This design was run with modified .lib files in place of the original ASAP7 PDK's. Gate delays, capacitances and power were changed (see the excerpt below), so these are not the results of the original ASAP7. The PDK's .lef, .gds and wire RC files are unchanged.

--- src/rtl/z80_counted_branch_unit_if.sv ---
// z80_counted_branch_unit_if
//
// Purpose: bundles the request, displacement-read and result signals of the
// counted branch unit so the core sequencer and the unit share one port.
//
// Parameter:
//   CNT_W    counter width; must match the unit it is connected to
//
// Signals:
//   start, ip_in, cnt_in, cond   operation request from the sequencer
//   busy, done                   unit status / one-clock completion pulse
//   rd_req, rd_addr              displacement read request and address
//   rd_ack, rd_data              read completion and displacement byte
//   mcycle                       current M-cycle type (0 none, 1 M1, 2 read, 3 internal)
//   taken, ip_out, cnt_out       branch results, written back on done
//
// Modports:
//   master   sequencer / memory side
//   slave    the counted branch unit
interface z80_counted_branch_unit_if #(
    parameter int CNT_W = 8
) ();
    logic             start;
    logic [15:0]      ip_in;
    logic [CNT_W-1:0] cnt_in;
    logic             cond;
    logic             busy;
    logic             rd_req;
    logic [15:0]      rd_addr;
    logic             rd_ack;
    logic [7:0]       rd_data;
    logic [1:0]       mcycle;
    logic             done;
    logic             taken;
    logic [15:0]      ip_out;
    logic [CNT_W-1:0] cnt_out;

    modport master (
        output start, ip_in, cnt_in, cond, rd_ack, rd_data,
        input  busy, rd_req, rd_addr, mcycle, done, taken, ip_out, cnt_out
    );

    modport slave (
        input  start, ip_in, cnt_in, cond, rd_ack, rd_data,
        output busy, rd_req, rd_addr, mcycle, done, taken, ip_out, cnt_out
    );
endinterface

--- src/rtl/z80_counted_branch_unit.sv ---
// z80_counted_branch_unit
//
// Purpose: executes a DJNZ-style counted relative branch. On start it latches
// IP, counter and condition, fetches the signed displacement through a
// read handshake, decrements the counter and computes the next IP.
//
// Parameters:
//   CNT_W     counter width (8 = B, 16 = BC)
//   INSN_LEN  instruction length in bytes including the displacement, 2..4
//
// Ports:
//   clk      clock, one clock per T-state
//   reset    synchronous active-high reset
//   bus      z80_counted_branch_unit_if.slave (request, read handshake, results)
//
// Configuration macro:
//   Z80_CBU_TCYCLE_EN  when defined, the unit is T-state accurate: an extra M1
//                      clock, a read cycle of at least 3 clocks and a 5-clock
//                      internal cycle when the branch is taken. When undefined,
//                      M1X is skipped, the read ends on rd_ack and the internal
//                      cycle is a single clock. Results are identical.
module z80_counted_branch_unit #(
    parameter int CNT_W    = 8,
    parameter int INSN_LEN = 2
) (
    input logic                     clk,
    input logic                     reset,
    z80_counted_branch_unit_if.slave bus
);

    typedef enum logic [2:0] {
        IDLE,
        M1X,
        RD,
        INT,
        DONE
    } state_t;

    state_t state, state_next;

    logic [15:0]      ip_lat;
    logic [CNT_W-1:0] cnt_lat;
    logic             cond_lat;
    logic [7:0]       disp;
    logic [CNT_W-1:0] cnt_dec;
    logic             branch_taken;
    logic             rd_exit;
    logic             disp_capture;
    logic [15:0]      ip_target;

`ifdef Z80_CBU_TCYCLE_EN
    logic [1:0] rd_cycles;
    logic       got_ack;
    logic [2:0] int_cycles;
`endif

    // The branch decision depends only on latched operands, so it is stable
    // for the whole operation and can steer both RD exit and the IP update.
    assign cnt_dec      = cnt_lat - CNT_W'(1);
    assign branch_taken = (cnt_dec != '0) && cond_lat;
    assign ip_target    = ip_lat + 16'(INSN_LEN)
                        + (branch_taken ? {{8{disp[7]}}, disp} : 16'h0000);

`ifdef Z80_CBU_TCYCLE_EN
    // Read cycle is padded to three clocks; an early ack is remembered so a
    // later spurious rd_ack cannot recapture the displacement.
    assign rd_exit      = (got_ack || bus.rd_ack) && (rd_cycles == 2'd2);
    assign disp_capture = (state == RD) && bus.rd_ack && !got_ack;
`else
    assign rd_exit      = bus.rd_ack;
    assign disp_capture = (state == RD) && bus.rd_ack;
`endif

    always_ff @(posedge clk) begin
        if (reset) begin
            state <= IDLE;
        end else begin
            state <= state_next;
        end
    end

    always_comb begin
        state_next = state;
        bus.busy   = 1'b0;
        bus.rd_req = 1'b0;
        bus.mcycle = 2'd0;
        bus.done   = 1'b0;
        case (state)
            IDLE: begin
                if (bus.start) begin
`ifdef Z80_CBU_TCYCLE_EN
                    state_next = M1X;
`else
                    state_next = RD;
`endif
                end
            end
            M1X: begin
                bus.busy   = 1'b1;
                bus.mcycle = 2'd1;
                state_next = RD;
            end
            RD: begin
                bus.busy   = 1'b1;
                bus.mcycle = 2'd2;
`ifdef Z80_CBU_TCYCLE_EN
                bus.rd_req = !got_ack;
`else
                bus.rd_req = 1'b1;
`endif
                if (rd_exit) begin
                    state_next = branch_taken ? INT : DONE;
                end
            end
            INT: begin
                bus.busy   = 1'b1;
                bus.mcycle = 2'd3;
`ifdef Z80_CBU_TCYCLE_EN
                if (int_cycles == 3'd4) begin
                    state_next = DONE;
                end
`else
                state_next = DONE;
`endif
            end
            DONE: begin
                bus.busy   = 1'b1;
                bus.done   = 1'b1;
                state_next = IDLE;
            end
            default: begin
                state_next = IDLE;
            end
        endcase
    end

    // Operand latches and result registers. Results keep their value until
    // the next operation overwrites them; reset clears everything so an
    // aborted operation leaves no partial writeback.
    always_ff @(posedge clk) begin
        if (reset) begin
            ip_lat      <= 16'h0000;
            cnt_lat     <= '0;
            cond_lat    <= 1'b0;
            disp        <= 8'h00;
            bus.rd_addr <= 16'h0000;
            bus.ip_out  <= 16'h0000;
            bus.cnt_out <= '0;
            bus.taken   <= 1'b0;
        end else begin
            if (state == IDLE && bus.start) begin
                ip_lat      <= bus.ip_in;
                cnt_lat     <= bus.cnt_in;
                cond_lat    <= bus.cond;
                bus.rd_addr <= bus.ip_in + 16'(INSN_LEN - 1);
            end
            if (disp_capture) begin
                disp <= bus.rd_data;
            end
            if (state == RD && rd_exit) begin
                bus.cnt_out <= cnt_dec;
                bus.taken   <= branch_taken;
            end
            if (state_next == DONE && state != DONE) begin
                bus.ip_out <= ip_target;
            end
        end
    end

`ifdef Z80_CBU_TCYCLE_EN
    always_ff @(posedge clk) begin
        if (reset) begin
            rd_cycles  <= 2'd0;
            got_ack    <= 1'b0;
            int_cycles <= 3'd0;
        end else begin
            if (state != RD) begin
                rd_cycles <= 2'd0;
                got_ack   <= 1'b0;
            end else begin
                if (rd_cycles != 2'd2) begin
                    rd_cycles <= rd_cycles + 2'd1;
                end
                if (bus.rd_ack) begin
                    got_ack <= 1'b1;
                end
            end
            if (state != INT) begin
                int_cycles <= 3'd0;
            end else begin
                int_cycles <= int_cycles + 3'd1;
            end
        end
    end
`endif

endmodule

--- src/flat_wrapper.sv ---
// flat-port wrapper written by rule: the top's interface ports become plain ports
module z80_counted_branch_unit_flat 
#(
    parameter int CNT_W    = 8,
    parameter int INSN_LEN = 2
)
  (clk, reset, bus_start, bus_ip_in, bus_cnt_in, bus_cond, bus_rd_ack, bus_rd_data, bus_busy, bus_rd_req, bus_rd_addr, bus_mcycle, bus_done, bus_taken, bus_ip_out, bus_cnt_out);
  z80_counted_branch_unit_if #(.CNT_W(CNT_W)) bus_i ();
  input logic clk;
  input logic reset;
  input wire logic [$bits(bus_i.start)-1:0] bus_start;
  input wire logic [$bits(bus_i.ip_in)-1:0] bus_ip_in;
  input wire logic [$bits(bus_i.cnt_in)-1:0] bus_cnt_in;
  input wire logic [$bits(bus_i.cond)-1:0] bus_cond;
  input wire logic [$bits(bus_i.rd_ack)-1:0] bus_rd_ack;
  input wire logic [$bits(bus_i.rd_data)-1:0] bus_rd_data;
  output wire logic [$bits(bus_i.busy)-1:0] bus_busy;
  output wire logic [$bits(bus_i.rd_req)-1:0] bus_rd_req;
  output wire logic [$bits(bus_i.rd_addr)-1:0] bus_rd_addr;
  output wire logic [$bits(bus_i.mcycle)-1:0] bus_mcycle;
  output wire logic [$bits(bus_i.done)-1:0] bus_done;
  output wire logic [$bits(bus_i.taken)-1:0] bus_taken;
  output wire logic [$bits(bus_i.ip_out)-1:0] bus_ip_out;
  output wire logic [$bits(bus_i.cnt_out)-1:0] bus_cnt_out;
  assign bus_i.start = bus_start;
  assign bus_i.ip_in = bus_ip_in;
  assign bus_i.cnt_in = bus_cnt_in;
  assign bus_i.cond = bus_cond;
  assign bus_i.rd_ack = bus_rd_ack;
  assign bus_i.rd_data = bus_rd_data;
  assign bus_busy = bus_i.busy;
  assign bus_rd_req = bus_i.rd_req;
  assign bus_rd_addr = bus_i.rd_addr;
  assign bus_mcycle = bus_i.mcycle;
  assign bus_done = bus_i.done;
  assign bus_taken = bus_i.taken;
  assign bus_ip_out = bus_i.ip_out;
  assign bus_cnt_out = bus_i.cnt_out;
  z80_counted_branch_unit #(.CNT_W(CNT_W), .INSN_LEN(INSN_LEN)) u_core (.clk(clk), .reset(reset), .bus(bus_i));
endmodule
--- config.mk ---
export PLATFORM = asap7
export DESIGN_NAME = z80_counted_branch_unit_flat
export DESIGN_NICKNAME = d
export VERILOG_FILES = /design/src/rtl/z80_counted_branch_unit_if.sv /design/src/rtl/z80_counted_branch_unit.sv /design/src/flat_wrapper.sv
export SDC_FILE = /design/constraint.sdc
export NUM_CORES = 1
export LEC_CHECK = 0
export ABC_AREA = 1
export BUFFER_PORTS_ARGS = -buffer_cell BUFx2_ASAP7_75t_R
export CAP_MARGIN = 20
export CORE_ASPECT_RATIO = 0.6
export CORE_MARGIN = 0.75
export CORE_UTILIZATION = 59
export CORNER = TC
export CTS_CLUSTER_SIZE = 16
export DETAILED_ROUTE_END_ITERATION = 10
export PLACE_DENSITY_LB_ADDON = 0.1
export SLEW_MARGIN = 40
export SYNTH_ARGS = -nofsm -noshare
export SYNTH_HDL_FRONTEND = slang
export SYNTH_SLANG_ARGS = --single-unit
export TC_NLDM_LIB_FILES = /design/modified/asap7sc7p5t_AO_RVT_TT_nldm_211120.lib /design/modified/asap7sc7p5t_INVBUF_RVT_TT_nldm_220122.lib /design/modified/asap7sc7p5t_OA_RVT_TT_nldm_211120.lib /design/modified/asap7sc7p5t_SIMPLE_RVT_TT_nldm_211120.lib /design/modified/asap7sc7p5t_SEQ_RVT_TT_nldm_220123.lib
--- constraint.sdc ---
# times in ps, capacitances in fF
create_clock -name clk -period 460 [get_ports clk]
set_input_delay 23 -clock clk [delete_from_list [all_inputs] [get_ports clk]]
set_output_delay 23 -clock clk [all_outputs]
set_load 1 [all_outputs]
--- asap7_excerpts/config.mk ---
# From asap7/config.mk (excerpt)
# A value set with ?= is a default, which the design's own settings replace.
export DONT_USE_CELLS          = *x1p*_ASAP7* *xp*_ASAP7*
export DONT_USE_CELLS          += SDF* ICG*
export MIN_ROUTING_LAYER       ?= M2
export MIN_CLK_ROUTING_LAYER   ?= M4
export MAX_ROUTING_LAYER       ?= M7
--- asap7_excerpts/tech.lef ---
# From asap7/lef/asap7_tech_1x_201209.lef (excerpt)
LAYER M1
  TYPE ROUTING ;
  DIRECTION VERTICAL ;
  PITCH 0.036 ;
  WIDTH 0.018 ;
END M1
LAYER M2
  TYPE ROUTING ;
  DIRECTION HORIZONTAL ;
  WIDTH 0.018 ;
  PITCH 0.045 0.036 ;
END M2
LAYER M3
  TYPE ROUTING ;
  DIRECTION VERTICAL ;
  PITCH 0.036 ;
  WIDTH 0.018 ;
END M3
LAYER M4
  TYPE ROUTING ;
  DIRECTION HORIZONTAL ;
  PITCH 0.048 ;
  WIDTH 0.024 ;
END M4
LAYER M5
  TYPE ROUTING ;
  DIRECTION VERTICAL ;
  PITCH 0.048 ;
  WIDTH 0.024 ;
END M5
LAYER M6
  TYPE ROUTING ;
  DIRECTION HORIZONTAL ;
  PITCH 0.064 ;
  WIDTH 0.032 ;
END M6
LAYER M7
  TYPE ROUTING ;
  DIRECTION VERTICAL ;
  PITCH 0.064 ;
  WIDTH 0.032 ;
  TYPE ROUTING ;
  DIRECTION VERTICAL ;
END M7
# From asap7/lef/asap7sc7p5t_28_R_1x_220121a.lef (excerpt)
SITE asap7sc7p5t
  CLASS CORE ;
  SIZE 0.054 BY 0.270 ;
END asap7sc7p5t
--- asap7_excerpts/setRC.tcl ---
# From asap7/setRC.tcl (excerpt)
# Resistance in kohm and capacitance in fF, per um of wire. Final timing uses extracted values instead.
set_layer_rc -layer M2 -resistance 4.62311E-02 -capacitance 1.84542E-01
set_layer_rc -layer M3 -resistance 3.63251E-02 -capacitance 1.53955E-01
set_layer_rc -layer M4 -resistance 2.03083E-02 -capacitance 1.89434E-01
set_layer_rc -layer M5 -resistance 1.93005E-02 -capacitance 1.71593E-01
set_layer_rc -layer M6 -resistance 1.18619E-02 -capacitance 1.76146E-01
set_layer_rc -layer M7 -resistance 1.25311E-02 -capacitance 1.47030E-01
set_wire_rc -signal -resistance 3.23151E-02 -capacitance 1.73323E-01
set_wire_rc -clock -resistance 5.13971E-02 -capacitance 1.44549E-01
--- asap7_excerpts/modified/cells.lib ---
/* Modified .lib (not the original ASAP7 values) */
/* Excerpt of the modified library that the flow read. Cells: for some kinds of gate, the type with
   the most total area after synthesis (run 1). Some cells of the worst setup path after layout (run
   1) are included. Delay tables are given for some arcs of that path, cut to the rows and columns
   near its slews and loads. The other tables are samples, cut to their first index points. All
   files have the units and conditions of the first. Other cells, attributes and tables are omitted.
   */
/* /design/modified/asap7sc7p5t_AO_RVT_TT_nldm_211120.lib (modified) */
library (asap7sc7p5t_AO_RVT_TT_nldm_211120) {
  delay_model : table_lookup;
  capacitive_load_unit (1,ff);
  leakage_power_unit : "1pW";
  time_unit : "1ps";
  voltage_unit : "1V";
  nom_voltage : 0.7;
  lu_table_template (delay_template_7x7_x1) {
    variable_1 : input_net_transition;
    variable_2 : total_output_net_capacitance;
  }
  cell (AO21x1_ASAP7_75t_R) {
    area : 0.08748;
    leakage_power () {
      value : 55.8132;
    }
    pin (Y) {
      direction : output;
      function : "(A1 * A2) + (B)";
      max_capacitance : 46.08;
      timing () {
        related_pin : "A1";
        timing_sense : positive_unate;
        timing_type : combinational;
        cell_rise (delay_template_7x7_x1) {
          index_1 ("5, 10, 20");
          index_2 ("0.72, 1.44, 2.88");
          values ( \
            "19.0162, 22.7486, 29.5307", \
            "20.2798, 24.0104, 30.7863", \
            "22.6008, 26.3353, 33.125" \
          );
        }
      }
    }
    pin (A1) {
      direction : input;
      capacitance : 0.689471;
    }
    pin (A2) {
      direction : input;
      capacitance : 0.706825;
    }
    pin (B) {
      direction : input;
      capacitance : 0.707714;
    }
  }
}
/* /design/modified/asap7sc7p5t_INVBUF_RVT_TT_nldm_220122.lib (modified) */
library (asap7sc7p5t_INVBUF_RVT_TT_nldm_211120) {
  lu_table_template (delay_template_7x7_x1) {
    variable_1 : input_net_transition;
    variable_2 : total_output_net_capacitance;
  }
  power_lut_template (power_template_7x7_x1) {
    variable_1 : input_transition_time;
    variable_2 : total_output_net_capacitance;
  }
  cell (BUFx2_ASAP7_75t_R) {
    area : 0.0729;
    leakage_power () {
      value : 95.4982;
    }
    pin (Y) {
      direction : output;
      function : "A";
      max_capacitance : 92.16;
      timing () {
        related_pin : "A";
        timing_sense : positive_unate;
        timing_type : combinational;
        cell_rise (delay_template_7x7_x1) {
          index_1 ("5, 10");
          index_2 ("1.44, 2.88");
          values ( \
            "13.7113, 16.3958", \
            "15.1506, 17.7786" \
          );
        }
      }
    }
    pin (A) {
      direction : input;
      capacitance : 0.566336;
    }
  }
  cell (INVx1_ASAP7_75t_R) {
    area : 0.04374;
    leakage_power () {
      value : 38.8807;
    }
    pin (Y) {
      direction : output;
      function : "!A";
      max_capacitance : 46.08;
      internal_power () {
        related_pin : "A";
        rise_power (power_template_7x7_x1) {
          index_1 ("5, 10, 20");
          index_2 ("0.72, 1.44, 2.88");
          values ( \
            "0.238289, 0.244524, 0.248736", \
            "0.227825, 0.233706, 0.235508", \
            "0.224155, 0.227874, 0.235265" \
          );
        }
      }
    }
    pin (A) {
      direction : input;
      capacitance : 0.60133;
    }
  }
  cell (INVx8_ASAP7_75t_R) {
    area : 0.1458;
    pin (Y) {
      direction : output;
      function : "!A";
      max_capacitance : 368.64;
      timing () {
        related_pin : "A";
        timing_sense : negative_unate;
        timing_type : combinational;
        cell_fall (delay_template_7x7_x1) {
          index_1 ("40, 80");
          index_2 ("11.52, 23.04");
          values ( \
            "14.1331, 19.7632", \
            "18.7148, 26.4768" \
          );
        }
      }
    }
    pin (A) {
      direction : input;
      capacitance : 4.47225;
    }
  }
}
/* /design/modified/asap7sc7p5t_OA_RVT_TT_nldm_211120.lib (modified) */
library (asap7sc7p5t_OA_RVT_TT_nldm_211120) {
  lu_table_template (delay_template_7x7_x1) {
    variable_1 : input_net_transition;
    variable_2 : total_output_net_capacitance;
  }
  cell (OAI21x1_ASAP7_75t_R) {
    area : 0.11664;
    leakage_power () {
      value : 100.861;
    }
    pin (Y) {
      direction : output;
      function : "(!A1 * !A2) + (!B)";
      max_capacitance : 46.08;
      timing () {
        related_pin : "A2";
        timing_sense : negative_unate;
        timing_type : combinational;
        cell_rise (delay_template_7x7_x1) {
          index_1 ("10, 20");
          index_2 ("1.44, 2.88");
          values ( \
            "12.2093, 16.9539", \
            "14.4553, 19.1991" \
          );
        }
      }
    }
    pin (A1) {
      direction : input;
      capacitance : 1.24589;
    }
    pin (A2) {
      direction : input;
      capacitance : 1.0668;
    }
    pin (B) {
      direction : input;
      capacitance : 1.40077;
    }
  }
}
/* /design/modified/asap7sc7p5t_SIMPLE_RVT_TT_nldm_211120.lib (modified) */
library (asap7sc7p5t_SIMPLE_RVT_TT_nldm_211120) {
  lu_table_template (delay_template_7x7_x1) {
    variable_1 : input_net_transition;
    variable_2 : total_output_net_capacitance;
  }
  power_lut_template (power_template_7x7_x1) {
    variable_1 : input_transition_time;
    variable_2 : total_output_net_capacitance;
  }
  cell (FAx1_ASAP7_75t_R) {
    area : 0.20412;
    leakage_power () {
      value : 97.6069;
    }
    pin (CON) {
      direction : output;
      function : "(!A * !B) + (!A * !CI) + (!B * !CI)";
      max_capacitance : 46.08;
    }
    pin (SN) {
      direction : output;
      function : "(A * B * !CI) + (A * !B * CI) + (!A * B * CI) + (!A * !B * !CI)";
      max_capacitance : 46.08;
      timing () {
        related_pin : "CI";
        timing_sense : non_unate;
        timing_type : combinational;
        cell_rise (delay_template_7x7_x1) {
          index_1 ("20, 40");
          index_2 ("0.72, 1.44");
          values ( \
            "37.568, 50.2548", \
            "42.735, 56.0968" \
          );
        }
      }
    }
    pin (A) {
      direction : input;
      capacitance : 1.51638;
    }
    pin (B) {
      direction : input;
      capacitance : 1.65727;
    }
    pin (CI) {
      direction : input;
      capacitance : 1.2404;
    }
  }
  cell (NAND2x1_ASAP7_75t_R) {
    area : 0.08748;
    leakage_power () {
      value : 33.7571;
    }
    pin (Y) {
      direction : output;
      function : "(!A) + (!B)";
      max_capacitance : 46.08;
      internal_power () {
        related_pin : "B";
        rise_power (power_template_7x7_x1) {
          index_1 ("5, 10");
          index_2 ("0.72, 1.44");
          values ( \
            "0.381973, 0.397168", \
            "0.366946, 0.378851" \
          );
        }
      }
    }
    pin (A) {
      direction : input;
      capacitance : 0.990183;
    }
    pin (B) {
      direction : input;
      capacitance : 0.990331;
    }
  }
  cell (NAND2x2_ASAP7_75t_R) {
    area : 0.1458;
    pin (Y) {
      direction : output;
      function : "(!A) + (!B)";
      max_capacitance : 92.16;
      timing () {
        related_pin : "A";
        timing_sense : negative_unate;
        timing_type : combinational;
        cell_rise (delay_template_7x7_x1) {
          index_1 ("10, 20, 40, 80, 160");
          index_2 ("1.44, 2.88, 5.76");
          values ( \
            "8.40105, 10.4973, 14.623", \
            "10.9523, 13.083, 17.1751", \
            "14.8333, 17.6984, 22.4603", \
            "20.2321, 24.2769, 30.6924", \
            "28.1556, 33.5505, 42.2759" \
          );
        }
      }
      timing () {
        related_pin : "B";
        timing_sense : negative_unate;
        timing_type : combinational;
        cell_rise (delay_template_7x7_x1) {
          index_1 ("10, 20");
          index_2 ("5.76, 11.52, 23.04");
          values ( \
            "13.4557, 21.5737, 37.5964", \
            "15.961, 24.0437, 40.1655" \
          );
        }
      }
    }
    pin (A) {
      direction : input;
      capacitance : 1.92205;
    }
    pin (B) {
      direction : input;
      capacitance : 2.03952;
    }
  }
  cell (NAND3x1_ASAP7_75t_R) {
    area : 0.16038;
    pin (Y) {
      direction : output;
      function : "(!A) + (!B) + (!C)";
      max_capacitance : 46.08;
      timing () {
        related_pin : "A";
        timing_sense : negative_unate;
        timing_type : combinational;
        cell_fall (delay_template_7x7_x1) {
          index_1 ("10, 20, 40");
          index_2 ("0.72, 1.44");
          values ( \
            "5.95782, 7.40754", \
            "7.3836, 9.30132", \
            "9.15397, 11.7981" \
          );
        }
      }
    }
    pin (A) {
      direction : input;
      capacitance : 1.29358;
    }
    pin (B) {
      direction : input;
      capacitance : 1.26033;
    }
    pin (C) {
      direction : input;
      capacitance : 1.208;
    }
  }
  cell (OR3x1_ASAP7_75t_R) {
    area : 0.08748;
    leakage_power () {
      value : 64.2112;
    }
    pin (Y) {
      direction : output;
      function : "(A) + (B) + (C)";
      max_capacitance : 46.08;
      timing () {
        related_pin : "A";
        timing_sense : positive_unate;
        timing_type : combinational;
        cell_rise (delay_template_7x7_x1) {
          index_1 ("5, 10, 20");
          index_2 ("0.72, 1.44, 2.88");
          values ( \
            "14.3691, 17.6742, 23.9552", \
            "16.1788, 19.4777, 25.7686", \
            "19.2838, 22.5907, 28.8885" \
          );
        }
      }
    }
    pin (A) {
      direction : input;
      capacitance : 0.697981;
    }
    pin (B) {
      direction : input;
      capacitance : 0.652613;
    }
    pin (C) {
      direction : input;
      capacitance : 0.652951;
    }
  }
  cell (XOR2x2_ASAP7_75t_R) {
    area : 0.16038;
    leakage_power () {
      value : 100.504;
    }
    pin (Y) {
      direction : output;
      function : "(A * !B) + (!A * B)";
      max_capacitance : 92.16;
      timing () {
        related_pin : "A";
        timing_sense : positive_unate;
        timing_type : combinational;
        when : "!B";
        cell_rise (delay_template_7x7_x1) {
          index_1 ("5, 10, 20");
          index_2 ("1.44, 2.88, 5.76");
          values ( \
            "25.981, 30.3872, 37.9388", \
            "27.3415, 31.7448, 39.2963", \
            "29.8643, 34.247, 41.7722" \
          );
        }
      }
    }
    pin (A) {
      direction : input;
      capacitance : 1.07738;
    }
    pin (B) {
      direction : input;
      capacitance : 1.13728;
    }
  }
}
/* /design/modified/asap7sc7p5t_SEQ_RVT_TT_nldm_220123.lib (modified) */
library (asap7sc7p5t_SEQ_RVT_TT_nldm_220123) {
  lu_table_template (delay_template_7x7) {
    variable_1 : input_net_transition;
    variable_2 : total_output_net_capacitance;
  }
  power_lut_template (passive_power_template_7x1) {
    variable_1 : input_transition_time;
  }
  cell (DFFHQNx1_ASAP7_75t_R) {
    area : 0.2916;
    leakage_power () {
      value : 121.761;
    }
    pin (QN) {
      direction : output;
      function : "IQN";
      max_capacitance : 46.08;
      timing () {
        related_pin : "CLK";
        timing_sense : non_unate;
        timing_type : rising_edge;
        cell_fall (delay_template_7x7) {
          index_1 ("10, 20, 40");
          index_2 ("2.88, 5.76, 11.52");
          values ( \
            "57.0421, 68.7232, 88.1121", \
            "60.117, 71.8011, 91.1967", \
            "65.4072, 77.0932, 96.5032" \
          );
        }
      }
    }
    pin (CLK) {
      direction : input;
      capacitance : 0.422515;
      internal_power () {
        when : "(!D * !QN)";
        fall_power (passive_power_template_7x1) {
          index_1 ("5, 10");
          values ( \
            "1.10177, 1.09518" \
          );
        }
      }
    }
    pin (D) {
      direction : input;
      capacitance : 0.497352;
    }
    ff (IQN,IQNN) {
      clocked_on : "CLK";
      next_state : "!D";
    }
  }
}
Results with the modified .lib:
Cells and area after synthesis (run 1), for the excerpt's cell types
cells by type
  library cell      number  area of all instances (um^2)
  DFFHQNx1          77      22.453
  NAND2x1           130     11.372
  INVx1             230     10.060
  AO21x1            93      8.136
  OAI21x1           54      6.299
  NAND3x1           33      5.293
  XOR2x2            14      2.245
  BUFx2             23      1.677
  OR3x1             16      1.400
  NAND2x2           7       1.021
  FAx1              2       0.408
  INVx8             1       0.146
  other types (14)  64      8.252
  total             744     78.761

Slew, load and delay along the final worst setup path (run 1)
With extracted wires. A load is pins plus wire; the timer also models wire resistance, so a delay can differ from the table's value at that load.

launch
  kind = register -> register
  launch clock arrival = 48.4 ps

arc by arc
  library cell  pins       edge in and out  input wire delay (ps)  input slew (ps)  load capacitance (fF)  arc delay (ps)
  DFFHQNx1      CLK -> QN  rise -> fall     0.0                    17.6             4.75                   66.6
  NAND2x2       A -> Y     fall -> rise     0.8                    46.9             2.80                   18.5
  INVx3         A -> Y     rise -> fall     0.3                    19.2             4.94                   10.7
  NAND2x2       A -> Y     fall -> rise     0.3                    13.0             3.03                   11.4
  INVx3         A -> Y     rise -> fall     0.4                    14.5             2.72                   7.3
  NAND3x2       A -> Y     fall -> rise     0.2                    8.0              5.64                   13.9
  NAND3x2       A -> Y     rise -> fall     0.3                    31.0             4.79                   13.3
  NAND2x2       B -> Y     fall -> rise     0.3                    17.8             11.87                  22.6
  INVx8         A -> Y     rise -> fall     2.9                    45.5             18.23                  17.4
  NAND3x2       A -> Y     fall -> rise     1.0                    23.7             5.83                   17.9
  INVx1         A -> Y     rise -> fall     0.3                    28.2             2.78                   16.3
  FAx1          CI -> SN   fall -> rise     0.1                    20.1             1.43                   50.0
  INVx1         A -> Y     rise -> fall     0.1                    51.7             2.55                   20.2
  NAND3x1       B -> Y     fall -> rise     0.2                    23.5             1.95                   16.7
  INVx1         A -> Y     rise -> fall     0.1                    20.6             2.36                   13.3
  NAND3x1       B -> Y     fall -> rise     0.3                    16.6             1.68                   14.2
  INVx1         A -> Y     rise -> fall     0.1                    22.3             2.42                   13.9
  OAI21x1       A2 -> Y    fall -> rise     0.1                    17.2             2.41                   17.0
  NAND3x1       A -> Y     rise -> fall     0.1                    25.5             1.30                   9.5
  NAND3x1       B -> Y     fall -> rise     0.1                    11.9             1.05                   11.2
  NAND2x1       B -> Y     rise -> fall     0.1                    27.0             1.24                   9.4
  INVx2         A -> Y     fall -> rise     0.1                    10.9             0.64                   5.5

at the end point
  arrival time = 453.6 ps
  data required time = 499.9 ps
  path slack = 46.3 ps

Results with the modified .lib:
==> results of run 1 <==
-- routing by layer --
layer	GRT usage	vias up
M7	0	-
M6	0	0
M5	0.01856	0
M4	0.04191	43
M3	0.1884	252
M2	0.2687	2901
M1	-	2348
-- synthesized netlist by cell type, drive strengths merged --
| cell type | count | area [µm²] |
|---|---|---|
| INV | 256 | 11.74 |
| NAND2 | 137 | 12.39 |
| AO21 | 93 | 8.136 |
| DFFHQN | 77 | 22.45 |
| OAI21 | 54 | 6.299 |
| NAND3 | 41 | 7.625 |
| BUF | 26 | 2.114 |
| XOR2 | 18 | 2.945 |
| OR3 | 16 | 1.400 |
| AOI22 | 8 | 1.166 |
| AO22 | 4 | 0.5249 |
| AO32 | 4 | 0.4666 |
| XNOR2 | 3 | 0.4811 |
| FA | 2 | 0.4082 |
| OR2 | 2 | 0.1750 |
| AO221 | 1 | 0.1458 |
| OA22 | 1 | 0.1458 |
| OAI22 | 1 | 0.1458 |
-- flip-flops by register name (all words and copies together), names as in the netlist --
name	count
u_core.bus.ip_out	16
u_core.bus.rd_addr	16
u_core.ip_lat	16
u_core.bus.cnt_out	8
u_core.cnt_lat	8
u_core.disp	8
u_core.state	3
u_core.bus.taken	1
u_core.cond_lat	1
-- worst max-delay path, cell delays in order (launching register included) --
cell and delay [ps]:
DFFHQNx1 67, NAND2x2 19, INVx3 11, NAND2x2 11
INVx3 7, NAND3x2 14, NAND3x2 13, NAND2x2 23
INVx8 17, NAND3x2 18, INVx1 16, FAx1 50
INVx1 20, NAND3x1 17, INVx1 13, NAND3x1 14
INVx1 14, OAI21x1 17, NAND3x1 10, NAND3x1 11
NAND2x1 9, INVx2 5
-- cell type report --
class / instances / area (µm²) / share of cell area
Clock buffer: 13 / 1.458 / 0.01672
Clock inverter: 2 / 0.1750 / 0.002006
Inverter: 256 / 11.74 / 0.1346
Multi-Input combinational cell: 385 / 42.46 / 0.4868
Sequential cell: 77 / 22.45 / 0.2574
Tap cell: 64 / 1.866 / 0.02140
Timing Repair Buffer: 96 / 7.071 / 0.08108
-- logic make-up after synthesis --
kind of cell,Yosys count
buffers and inverters,282
and+or+nand+nor,196
DFF,77
adders and majority gates,2
AOI/OAI and AO/OA,166
xor gates and xnor gates,21
-- metrics by stage --
stage               setup slack (ps)    util  hold WS, ps
CTS                            47.88  0.6773        1.653
floorplan                      27.84       -        27.17
global route                   23.99  0.6773        1.613
detailed placement             51.93  0.6595        43.54
global placement               62.66  0.6595        43.51
finish                         46.30  0.6773        2.747
-- how the worst max path moves through the flow --
stage / to / from / cells past startpoint / slack (ps)
global placement: u_core.bus.ip_out[11]$_SDFFE_PP0P_ / u_core.cnt_lat[0]$_SDFFE_PP0P_ / 22 / 63
CTS: u_core.bus.ip_out[15]$_SDFFE_PP0P_ / u_core.cnt_lat[0]$_SDFFE_PP0P_ / 21 / 48
finish: u_core.bus.ip_out[15]$_SDFFE_PP0P_ / u_core.cnt_lat[0]$_SDFFE_PP0P_ / 21 / 46
detailed placement: u_core.bus.ip_out[11]$_SDFFE_PP0P_ / u_core.cnt_lat[0]$_SDFFE_PP0P_ / 22 / 52
global route: u_core.bus.ip_out[12]$_SDFFE_PP0P_ / u_core.cnt_lat[0]$_SDFFE_PP0P_ / 23 / 24
floorplan: u_core.bus.ip_out[11]$_SDFFE_PP0P_ / u_core.cnt_lat[0]$_SDFFE_PP0P_ / 22 / 28
-- power groups by stage --
stage | clock network (mW) | logic (mW) | registers, mW
floorplan | 0 | 0.159 | 0.451
global placement | 0 | 0.182 | 0.455
detailed placement | 0 | 0.184 | 0.455
CTS | 0.133 | 0.186 | 0.442
global route | 0.139 | 0.194 | 0.442
finish | 0.132 | 0.185 | 0.442
==> out/results.md, run 1 <==
| Result | Value |
|---|---|
| Largest vdd supply drop | 2433 µV |
| Clk buf depth | 2 |
| Fin crit share | 0.8994 |
| Min-delay worst type | input port to flip-flop |
| Combinational family with the most area after synthesis | simple AND/OR/NAND/NOR gates |
| 1st-iter DRT viols | 109 |
| Seq/Total Area, Yosys | 0.2851 |
| Count of input and output buffers | 82 |
| Core area | 128.8 µm² |
| Share of post-route cells with drive strength above 1 | 0.2075 |
| RSZ-0062 raised after global routing | false |
| Internal | 588.2 µW |
| Element type at the critical path end | flip-flop |
| Worst relative slew slack | 0.4437 |
| Wire length per cell after detailed routing | 1.582 µm |
| Top routing layer used | M5 |
| Placed cell count | 869 |
| Number of pins with negative max-slew slack in the final report | 0 |
| Most common library cell in the layout ignoring fill and taps | INVx1 |
| Vias in the first global route | 5300 |
| Clock tree from TritonCTS | done |
| Power after layout | 758.6 µW |
| IO Count | 83 |
| Transition time at the pin with the least slew margin | 178.0 ps |
| Register-to-Register Setup Slack | 46 ps |
| Final hold violation count | 0 |
| Final min period | 413.7 ps |
| Number of buffers created by CTS | 9 |
| Total number of clock tree sinks | 77 |
| Worst-path maximum fanout | 10 |
| Worst skew pair latency | 49 ps |
| Total of endpoints with negative setup slack in the final report | 0 |
| M3 wire length | 607 µm |
| Number of detailed-routing iterations run before antenna repair | 2 |
| Worst path required time | 500 ps |
| Netlist Area Pre-Place | 78.76 µm² |
| Post-synthesis register bit count | 77 |
| Total negative slack for setup checks | 0 ps |
| ANT cells | 0 |
| Beginning of the worst hold path | bus_cnt_in[2] |
| Design Area, Final | 87.22 µm² |
| Initial Util | 0.6116 |
| Layout Cells excl Fill | 893 |
| Layout net count | 864 |
| Wire length reported by the detailed router | 1413 µm |
| Total number of vias | 5544 |
| Mapped Avg Cell Area | 0.1059 µm² |
| Data arrival time of the critical path | 454 ps |
| Fraction of the mapped netlist area in adder cells | 0.005183 |
| Worst Reg-to-Reg Cells | 21 |
| Critical path type | flip-flop to flip-flop |
| Die Ht | 10.45 µm |
| Syn nets | 783 |
| Power per standard cell area | 8697 nW/µm² |
| Count of H-tree levels built during CTS | 3 |
| Global route overflow | 0 |
| Placer congestion estimate | 0.5446 |
| Largest net degree at the start of global routing | 54 |
| Die area | 171.5 µm² |
| Total DRC errors in the routed layout | 0 |
| Xor/xnor cell area share of the yosys netlist | 0.04350 |
| M4 Routed Length | 149 µm |
| # Max-Cap Violations | 0 |
| Total placed instance area | 84.93 µm² |
| Final antenna-violating net count | 0 |
| Simple logic cell fraction of the synthesized area | 0.2742 |
| Compound-gate portion of the synthesized area | 0.2162 |
| Post-synth cell types | 26 |
| Global-route wire length before repair | 2378 µm |
| Worst R2R Start | u_core.cnt_lat[0]$_SDFFE_PP0P_ |
| Site row count | 32 |
| Horiz. Die Dim | 16.42 µm |
| Number of post-CTS setup repair buffers | 0 |
| Share of total power in the clock network | 0.174 |
| End point of the worst hold path | u_core.cnt_lat[2]$_SDFFE_PP0P_ |
| Net switching power of the design | 170.4 µW |
| Detail Placement HPWL | 1156 µm |
| Maximum frequency from static timing analysis | 2417 MHz |
| Switching fraction of total power | 0.2246 |
| Synth-to-layout area growth | 10.74% |
| Logic pwr share | 0.244 |
| Capture point of the worst reg-to-reg path | u_core.bus.ip_out[15]$_SDFFE_PP0P_ |
| Hold buffer count at CTS | 9 |
| Result of the run | finished clean |
| Cell count after synthesis | 744 |
| Most frequent cells in the layout | INVx1, NAND2x1, AO21x1, BUFx2, DFFHQNx1 |
| Filler cell count in the final layout | 730 |
| Clock-pin transition on the worst setup and hold timing paths | 18 ps |
| M2 wire length | 626 µm |
| Synth warnings | 1 |
| Count of cells resized by post-cts repair | 0 |
| Kind of launch point of the worst setup path | flip-flop |
| Fraction of power consumed by sequential logic | 0.582 |
| Worst Hold Path Cells | 4 |
| Leak pwr | 41.37 nW |
| Mean number of vias per cell | 6.208 |
| Clock skew after layout | 2.772 ps |
| Root Buffer Master | BUFx4 |
| Total Routing Usage GR | 0.1057 |
Power figures use the tool's default switching activity.
==> run 2: changes to the inputs <==
- CELL_PAD_IN_SITES_DETAIL_PLACEMENT: unset -> 1
- CELL_PAD_IN_SITES_GLOBAL_PLACEMENT: unset -> 1
- CORE_UTILIZATION: 59 -> 45
Results with the modified .lib:
==> out/results.md, run 2 (synthesized netlist as in run 1, its figures left out) <==
| Result | Value | Change |
|---|---|---|
| Result of the run | finished clean |  |
| Leak pwr | 42.09 nW | +1.7% |
| Largest vdd supply drop | 2232 µV | -8.2% |
| Worst relative slew slack | 0.4362 | -0.007467 |
| Switching fraction of total power | 0.2233 | -0.001267 |
| Wire length per cell after detailed routing | 1.748 µm | +10% |
| Worst skew pair latency | 52 ps | +2 ps |
| Post-layout util | 0.5183 | -0.1590 |
| Net switching power of the design | 172.3 µW | +1.1% |
| Core area | 170.5 µm² | +32% |
| Internal | 599.1 µW | +1.9% |
| Wire length reported by the detailed router | 1594 µm | +13% |
| Root Buffer Master | BUFx4 |  |
| 1st-iter DRT viols | 87 | -20% |
| Kind of launch point of the worst setup path | flip-flop |  |
| M4 Routed Length | 107 µm | -28% |
| IO Count | 83 | unchanged |
| Global-route wire length before repair | 2621 µm | +10% |
| Horiz. Die Dim | 18.58 µm | +13% |
| Final antenna-violating net count | 0 | unchanged |
| Count of input and output buffers | 82 | unchanged |
| Worst path slowest cell | DFFHQNx1 |  |
| Filler cell count in the final layout | 1336 | +83% |
| Detail Placement HPWL | 1301 µm | +13% |
| Cells along the critical path | NAND2x2 -> INVx3 -> NAND2x2 -> INVx3 -> NAND3x2 -> NAND3x2 -> NAND2x2 -> INVx8 -> NAND3x2 -> INVx1 -> FAx1 -> INVx1 -> NAND3x1 -> INVx1 -> NAND3x1 -> INVx1 -> OAI21x1 -> NAND3x1 -> NAND3x1 -> NAND2x1 -> INVx2 |  |
| CP peak stage delay | 67 ps | about the same |
| Critical path buffer and inverter count | 8 | unchanged |
| Element type at the critical path end | flip-flop |  |
| Worst-path maximum fanout | 10 | unchanged |
| Final hold violation count | 0 | unchanged |
| Total number of vias | 5598 | +0.97% |
| Most frequent cells in the layout | INVx1, NAND2x1, BUFx2, AO21x1, DFFHQNx1 |  |
| Final setup slack of the worst path | 45.33 ps | -0.9624 ps |
| Registers with the most flip-flops | u_core.bus.ip_out (16), u_core.bus.rd_addr (16), u_core.ip_lat (16) |  |
| Transition time at the pin with the least slew margin | 180.4 ps | +2.390 ps |
| Clock skew after layout | 3.589 ps | +0.8170 ps |
| Total negative slack for setup checks | 0 ps | unchanged |
| Number of buffers created by CTS | 9 | unchanged |
| Clock-pin transition on the worst setup and hold timing paths | 18 ps | about the same |
| Count of H-tree levels built during CTS | 3 | unchanged |
| Initial Util | 0.4620 | -0.1496 |
| Die area | 218.2 µm² | +27% |
| Critical path type | flip-flop to flip-flop |  |
| # Max-Cap Violations | 0 | unchanged |
| Fin crit share | 0.9014 | +0.002092 |
| Total of endpoints with negative setup slack in the final report | 0 | unchanged |
| Smallest hold slack | 1.935 ps | -0.8124 ps |
| Global route overflow | 0 | unchanged |
| Gate family responsible for the most delay along the worst path | simple AND/OR/NAND/NOR gates |  |
| Total number of clock tree sinks | 77 | unchanged |
| Multi-input gate area | 42.46 µm² | unchanged |
| Maximum frequency from static timing analysis | 2412 MHz | -0.23% |
| Number of pins with negative max-slew slack in the final report | 0 | unchanged |
| RSZ-0062 raised after global routing | false |  |
| M2 wire length | 782 µm | +25% |
| Share of post-route cells with drive strength above 1 | 0.2160 | +0.008512 |
| Total Routing Usage GR | 0.09342 | -0.01226 |
| Min-delay worst type | input port to flip-flop |  |
| Largest net degree at the start of global routing | 54 | unchanged |
| Power per standard cell area | 8730 nW/µm² | +0.38% |
| Layout Cells excl Fill | 912 | +2.1% |
| Final min period | 414.7 ps | +0.9624 ps |
| Layout net count | 874 | +1.2% |
| Fraction of power consumed by sequential logic | 0.573 | -0.009 |
| Placed cell count | 880 | +1.3% |
| Worst path required time | 500 ps | about the same |
| Site row count | 37 | +16% |
| Area taken by flip-flops and latches | 22.45 µm² | unchanged |
| Mean number of vias per cell | 6.138 | -1.1% |
| Total DRC errors in the routed layout | 0 | unchanged |
| Share of total power in the clock network | 0.184 | +0.010 |
| M3 wire length | 662 µm | +9.1% |
| Clock tree from TritonCTS | done |  |
| Most common library cell in the layout ignoring fill and taps | INVx1 |  |
| ANT cells | 0 | unchanged |
| Number of post-CTS setup repair buffers | 0 | unchanged |
| Die Ht | 11.75 µm | +12% |
| Data arrival time of the critical path | 455 ps | about the same |
| Vias in the first global route | 5575 | +5.2% |
| Clk buf depth | 2 | unchanged |
| Synth-to-layout area growth | 12.18% |  |
| Placer congestion estimate | 0.5333 | -2.1% |
| Number of detailed-routing iterations run before antenna repair | 3 | +1 |
| Logic pwr share | 0.243 | about the same |
| Pre-CTS WS | 50.88 ps | -1.050 ps |
==> run 2: final timing paths <==
check,from,end,slack [ps],cells past startpoint
max reg2reg,u_core.cnt_lat[0]$_SDFFE_PP0P_,u_core.bus.ip_out[15]$_SDFFE_PP0P_,45,21
min,bus_rd_data[3],u_core.disp[3]$_SDFFE_PP0P_,2,4
min reg2reg,u_core.bus.cnt_out[0]$_SDFFE_PP0P_,u_core.bus.cnt_out[0]$_SDFFE_PP0P_,57,2
max,u_core.cnt_lat[0]$_SDFFE_PP0P_,u_core.bus.ip_out[15]$_SDFFE_PP0P_,45,21
==> run 2: area by class of cell <==
cell class                      instances  share of cell area
Inverter                              256              0.1328
Sequential cell                        77              0.2541
Timing Repair Buffer                  106             0.08845
Clock buffer                           12             0.01782
Multi-Input combinational cell        385              0.4805
Clock inverter                          2            0.001815
Tap cell                               74             0.02442
==> run 2: routing by layer <==
| metal | vias to the layer above | part of all wire | track usage |
|---|---|---|---|
| M2 | 3000 | 0.49 | 0.2399 |
| M4 | 48 | 0.067 | 0.02897 |
| M3 | 188 | 0.42 | 0.1679 |
| M1 | 2362 | - | - |
| M5 | 0 | 0.026 | 0.01962 |
| M7 | - | 0 | 0 |
| M6 | 0 | 0 | 0 |
==> run 2: power by group through the flow <==
| stage | clock network (mW) | registers (mW) | logic [mW] |
|---|---|---|---|
| final | 0.142 | 0.442 | 0.188 |
| after global routing | 0.150 | 0.442 | 0.197 |
| after CTS | 0.144 | 0.442 | 0.188 |
| after detailed placement | 0 | 0.456 | 0.185 |
| after global placement | 0 | 0.455 | 0.184 |
| after floorplan | 0 | 0.451 | 0.159 |
==> run 2: worst register-to-register path, stage by stage, from the launching register on <==
cell and delay (ps):
DFFHQNx1 67, NAND2x2 19, INVx3 11, NAND2x2 12
INVx3 7, NAND3x2 14, NAND3x2 14, NAND2x2 23
INVx8 18, NAND3x2 20, INVx1 16, FAx1 50
INVx1 20, NAND3x1 17, INVx1 13, NAND3x1 15
INVx1 14, OAI21x1 17, NAND3x1 10, NAND3x1 11
NAND2x1 8, INVx2 6
==> run 2: per-stage QoR <==
| step | power [mW] | cell area [µm²] |
|---|---|---|
| global route | 0.7888 | 88.35 |
| detailed placement | 0.6413 | 85.31 |
| CTS | 0.7739 | 87.92 |
| floorplan | 0.6104 | 78.76 |
| finish | 0.7714 | 88.35 |
| global placement | 0.6388 | 85.31 |
==> run 2: what timing repair did <==
action,4_1_cts,5_1_grt
hold buffers,12,6
resized for setup,0,0
endpoints found under the hold margin,12,6
==> run 3: changes to the inputs <==
- RECOVER_POWER: unset -> 50
Results with the modified .lib:
==> out/results.md, run 3 (synthesized netlist as in run 1, its figures left out) <==
| Result | Value | Change |
|---|---|---|
| 1st-iter DRT viols | 87 | unchanged |
| Worst Reg-to-Reg Cells | 21 | unchanged |
| End point of the worst hold path | u_core.disp[3]$_SDFFE_PP0P_ |  |
| Site row count | 37 | unchanged |
| Worst relative slew slack | 0.2705 | -0.1657 |
| ANT cells | 0 | unchanged |
| Mean number of vias per cell | 6.138 | unchanged |
| Switching fraction of total power | 0.2233 | about the same |
| Horiz. Die Dim | 18.58 µm | unchanged |
| Worst-path maximum fanout | 10 | unchanged |
| Fin crit share | 0.9014 | unchanged |
| Clock skew after layout | 3.589 ps | unchanged |
| Final antenna-violating net count | 0 | unchanged |
| Layout net count | 874 | unchanged |
| Clk buf depth | 2 | unchanged |
| Number of pins with negative max-slew slack in the final report | 0 | unchanged |
| RSZ-0062 raised after global routing | false |  |
| Synth-to-layout area growth | 12.14% | about the same |
| Filler cell count in the final layout | 1338 | +0.15% |
| Internal | 599.1 µW | about the same |
| Power per standard cell area | 8734 nW/µm² | about the same |
| Most frequent cells in the layout | INVx1, NAND2x1, BUFx2, AO21x1, DFFHQNx1 |  |
| Min-delay worst type | input port to flip-flop |  |
| Register-to-Register Setup Slack | 45 ps | about the same |
| Worst Hold Path Cells | 4 | unchanged |
| Data arrival time of the critical path | 455 ps | about the same |
| Element type at the critical path end | flip-flop |  |
| Number of detailed-routing iterations run before antenna repair | 3 | unchanged |
| Initial Util | 0.4620 | unchanged |
| Logic pwr share | 0.243 | about the same |
| Capture point of the worst reg-to-reg path | u_core.bus.ip_out[15]$_SDFFE_PP0P_ |  |
| Final min period | 414.7 ps | unchanged |
| Vias in the first global route | 5575 | unchanged |
| Largest vdd supply drop | 2233 µV | about the same |
| Worst path required time | 500 ps | about the same |
| Placer congestion estimate | 0.5333 | unchanged |
| Total negative slack for setup checks | 0 ps | unchanged |
| Number of post-CTS setup repair buffers | 0 | unchanged |
| Registers with the most flip-flops | u_core.bus.ip_out (16), u_core.bus.rd_addr (16), u_core.ip_lat (16) |  |
| Count of H-tree levels built during CTS | 3 | unchanged |
| Die Ht | 11.75 µm | unchanged |
| Placed cell count | 880 | unchanged |
| Net switching power of the design | 172.3 µW | about the same |
| Total Routing Usage GR | 0.09342 | unchanged |
| Total DRC errors in the routed layout | 0 | unchanged |
| Clock tree from TritonCTS | done |  |
| IO Count | 83 | unchanged |
| Root Buffer Master | BUFx4 |  |
| # Max-Cap Violations | 0 | unchanged |
| Maximum frequency from static timing analysis | 2412 MHz | unchanged |
| Global route overflow | 0 | unchanged |
| Design Area, Final | 88.33 µm² | about the same |
| Detail Placement HPWL | 1301 µm | unchanged |
| Total number of vias | 5598 | unchanged |
| Global-route wire length before repair | 2621 µm | unchanged |
| Post-layout util | 0.5181 | about the same |
| Beginning of the worst hold path | bus_rd_data[3] |  |
| Layout Cells excl Fill | 912 | unchanged |
| Total placed instance area | 85.31 µm² | unchanged |
| Leak pwr | 42.04 nW | -0.12% |
| Clock-pin transition on the worst setup and hold timing paths | 18 ps | about the same |
| Most common library cell in the layout ignoring fill and taps | INVx1 |  |
| Wire length reported by the detailed router | 1594 µm | unchanged |
| Final hold violation count | 0 | unchanged |
| Count of input and output buffers | 82 | unchanged |
| Kind of launch point of the worst setup path | flip-flop |  |
| Number of buffers created by CTS | 9 | unchanged |
| Worst skew pair latency | 52 ps | about the same |
| Share of total power in the clock network | 0.184 | about the same |
| Power after layout | 771.4 µW | about the same |
| Wire length per cell after detailed routing | 1.748 µm | unchanged |
| Startpoint of the most critical setup path | u_core.cnt_lat[0]$_SDFFE_PP0P_ |  |
| Worst R2R Start | u_core.cnt_lat[0]$_SDFFE_PP0P_ |  |
| Result of the run | finished clean |  |
| Fraction of power consumed by sequential logic | 0.572 | about the same |
| Total of endpoints with negative setup slack in the final report | 0 | unchanged |
| Largest net degree at the start of global routing | 54 | unchanged |
| Critical path type | flip-flop to flip-flop |  |
| Die area | 218.2 µm² | unchanged |
| Share of post-route cells with drive strength above 1 | 0.2160 | unchanged |
| Transition time at the pin with the least slew margin | 233.5 ps | +53.04 ps |
| Core area | 170.5 µm² | unchanged |
| Total number of clock tree sinks | 77 | unchanged |
==> run 3: cell types whose count changed in the layout (fill, tap and decap cells not counted) <==
cell	change
BUFx2	+2
BUFx3	-2
==> run 3: worst max-delay path: stages, from the launching register on <==
cell and delay, ps:
DFFHQNx1 67, NAND2x2 19, INVx3 11, NAND2x2 11, INVx3 7, NAND3x2 14
NAND3x2 13, NAND2x2 23, INVx8 17, NAND3x2 18, INVx1 16, FAx1 50
INVx1 20, NAND3x1 17, INVx1 13, NAND3x1 14, INVx1 14, OAI21x1 17
NAND3x1 10, NAND3x1 11, NAND2x1 8, INVx2 6
==> run 3: area by class of cell <==
| class | count | area, µm² | area share |
|---|---|---|---|
| multi-input combinational | 385 | 42.46 | 0.4807 |
| inverter | 256 | 11.74 | 0.1329 |
| sequential | 77 | 22.45 | 0.2542 |
| tap | 74 | 2.158 | 0.02443 |
| clock buffer | 12 | 1.575 | 0.01783 |
| timing repair buffer | 106 | 7.786 | 0.08815 |
| clock inverter | 2 | 0.1604 | 0.001816 |
==> run 3: routing by layer <==
layer / wire, µm / vias to the layer above / GRT usage
M1: - / 2362 / -
M2: 782 / 3000 / 0.2399
M3: 662 / 188 / 0.1679
M4: 107 / 48 / 0.02897
M5: 41 / 0 / 0.01962
M6: 0 / 0 / 0
M7: 0 / - / 0
==> run 3: power groups by stage <==
stage          logic [mW]  registers (mW)  clock network [mW]
6_report            0.188           0.442               0.142
5_1_grt             0.197           0.442               0.150
4_1_cts             0.188           0.442               0.144
3_5_place_dp        0.185           0.456                   0
3_3_place_gp        0.184           0.455                   0
2_1_floorplan       0.159           0.451                   0
==> run 3: timing repair <==
item | 4_1_cts | 5_1_grt
gates resized for setup | 0 | 0
hold buffers | 12 | 6
endpoints found under the setup margin | 0 | 0
endpoints found under the hold margin | 12 | 6
==> run 3: how the worst max path moves through the flow <==
stage | endpoint | cells after the start
finish | u_core.bus.ip_out[15]$_SDFFE_PP0P_ | 21
global route | u_core.bus.ip_out[11]$_SDFFE_PP0P_ | 21
floorplan | u_core.bus.ip_out[11]$_SDFFE_PP0P_ | 22
CTS | u_core.bus.ip_out[12]$_SDFFE_PP0P_ | 23
detailed placement | u_core.bus.ip_out[11]$_SDFFE_PP0P_ | 21
global placement | u_core.bus.ip_out[11]$_SDFFE_PP0P_ | 22
==> run 3: metrics by stage <==
step                      hold slack (ps)  worst slack (ps)
final                               1.935             45.33
after global routing               0.4287             20.70
after CTS                          0.1268             45.77
after detailed placement            43.97             50.88
after global placement              43.41             60.86
after floorplan                     27.17             27.84
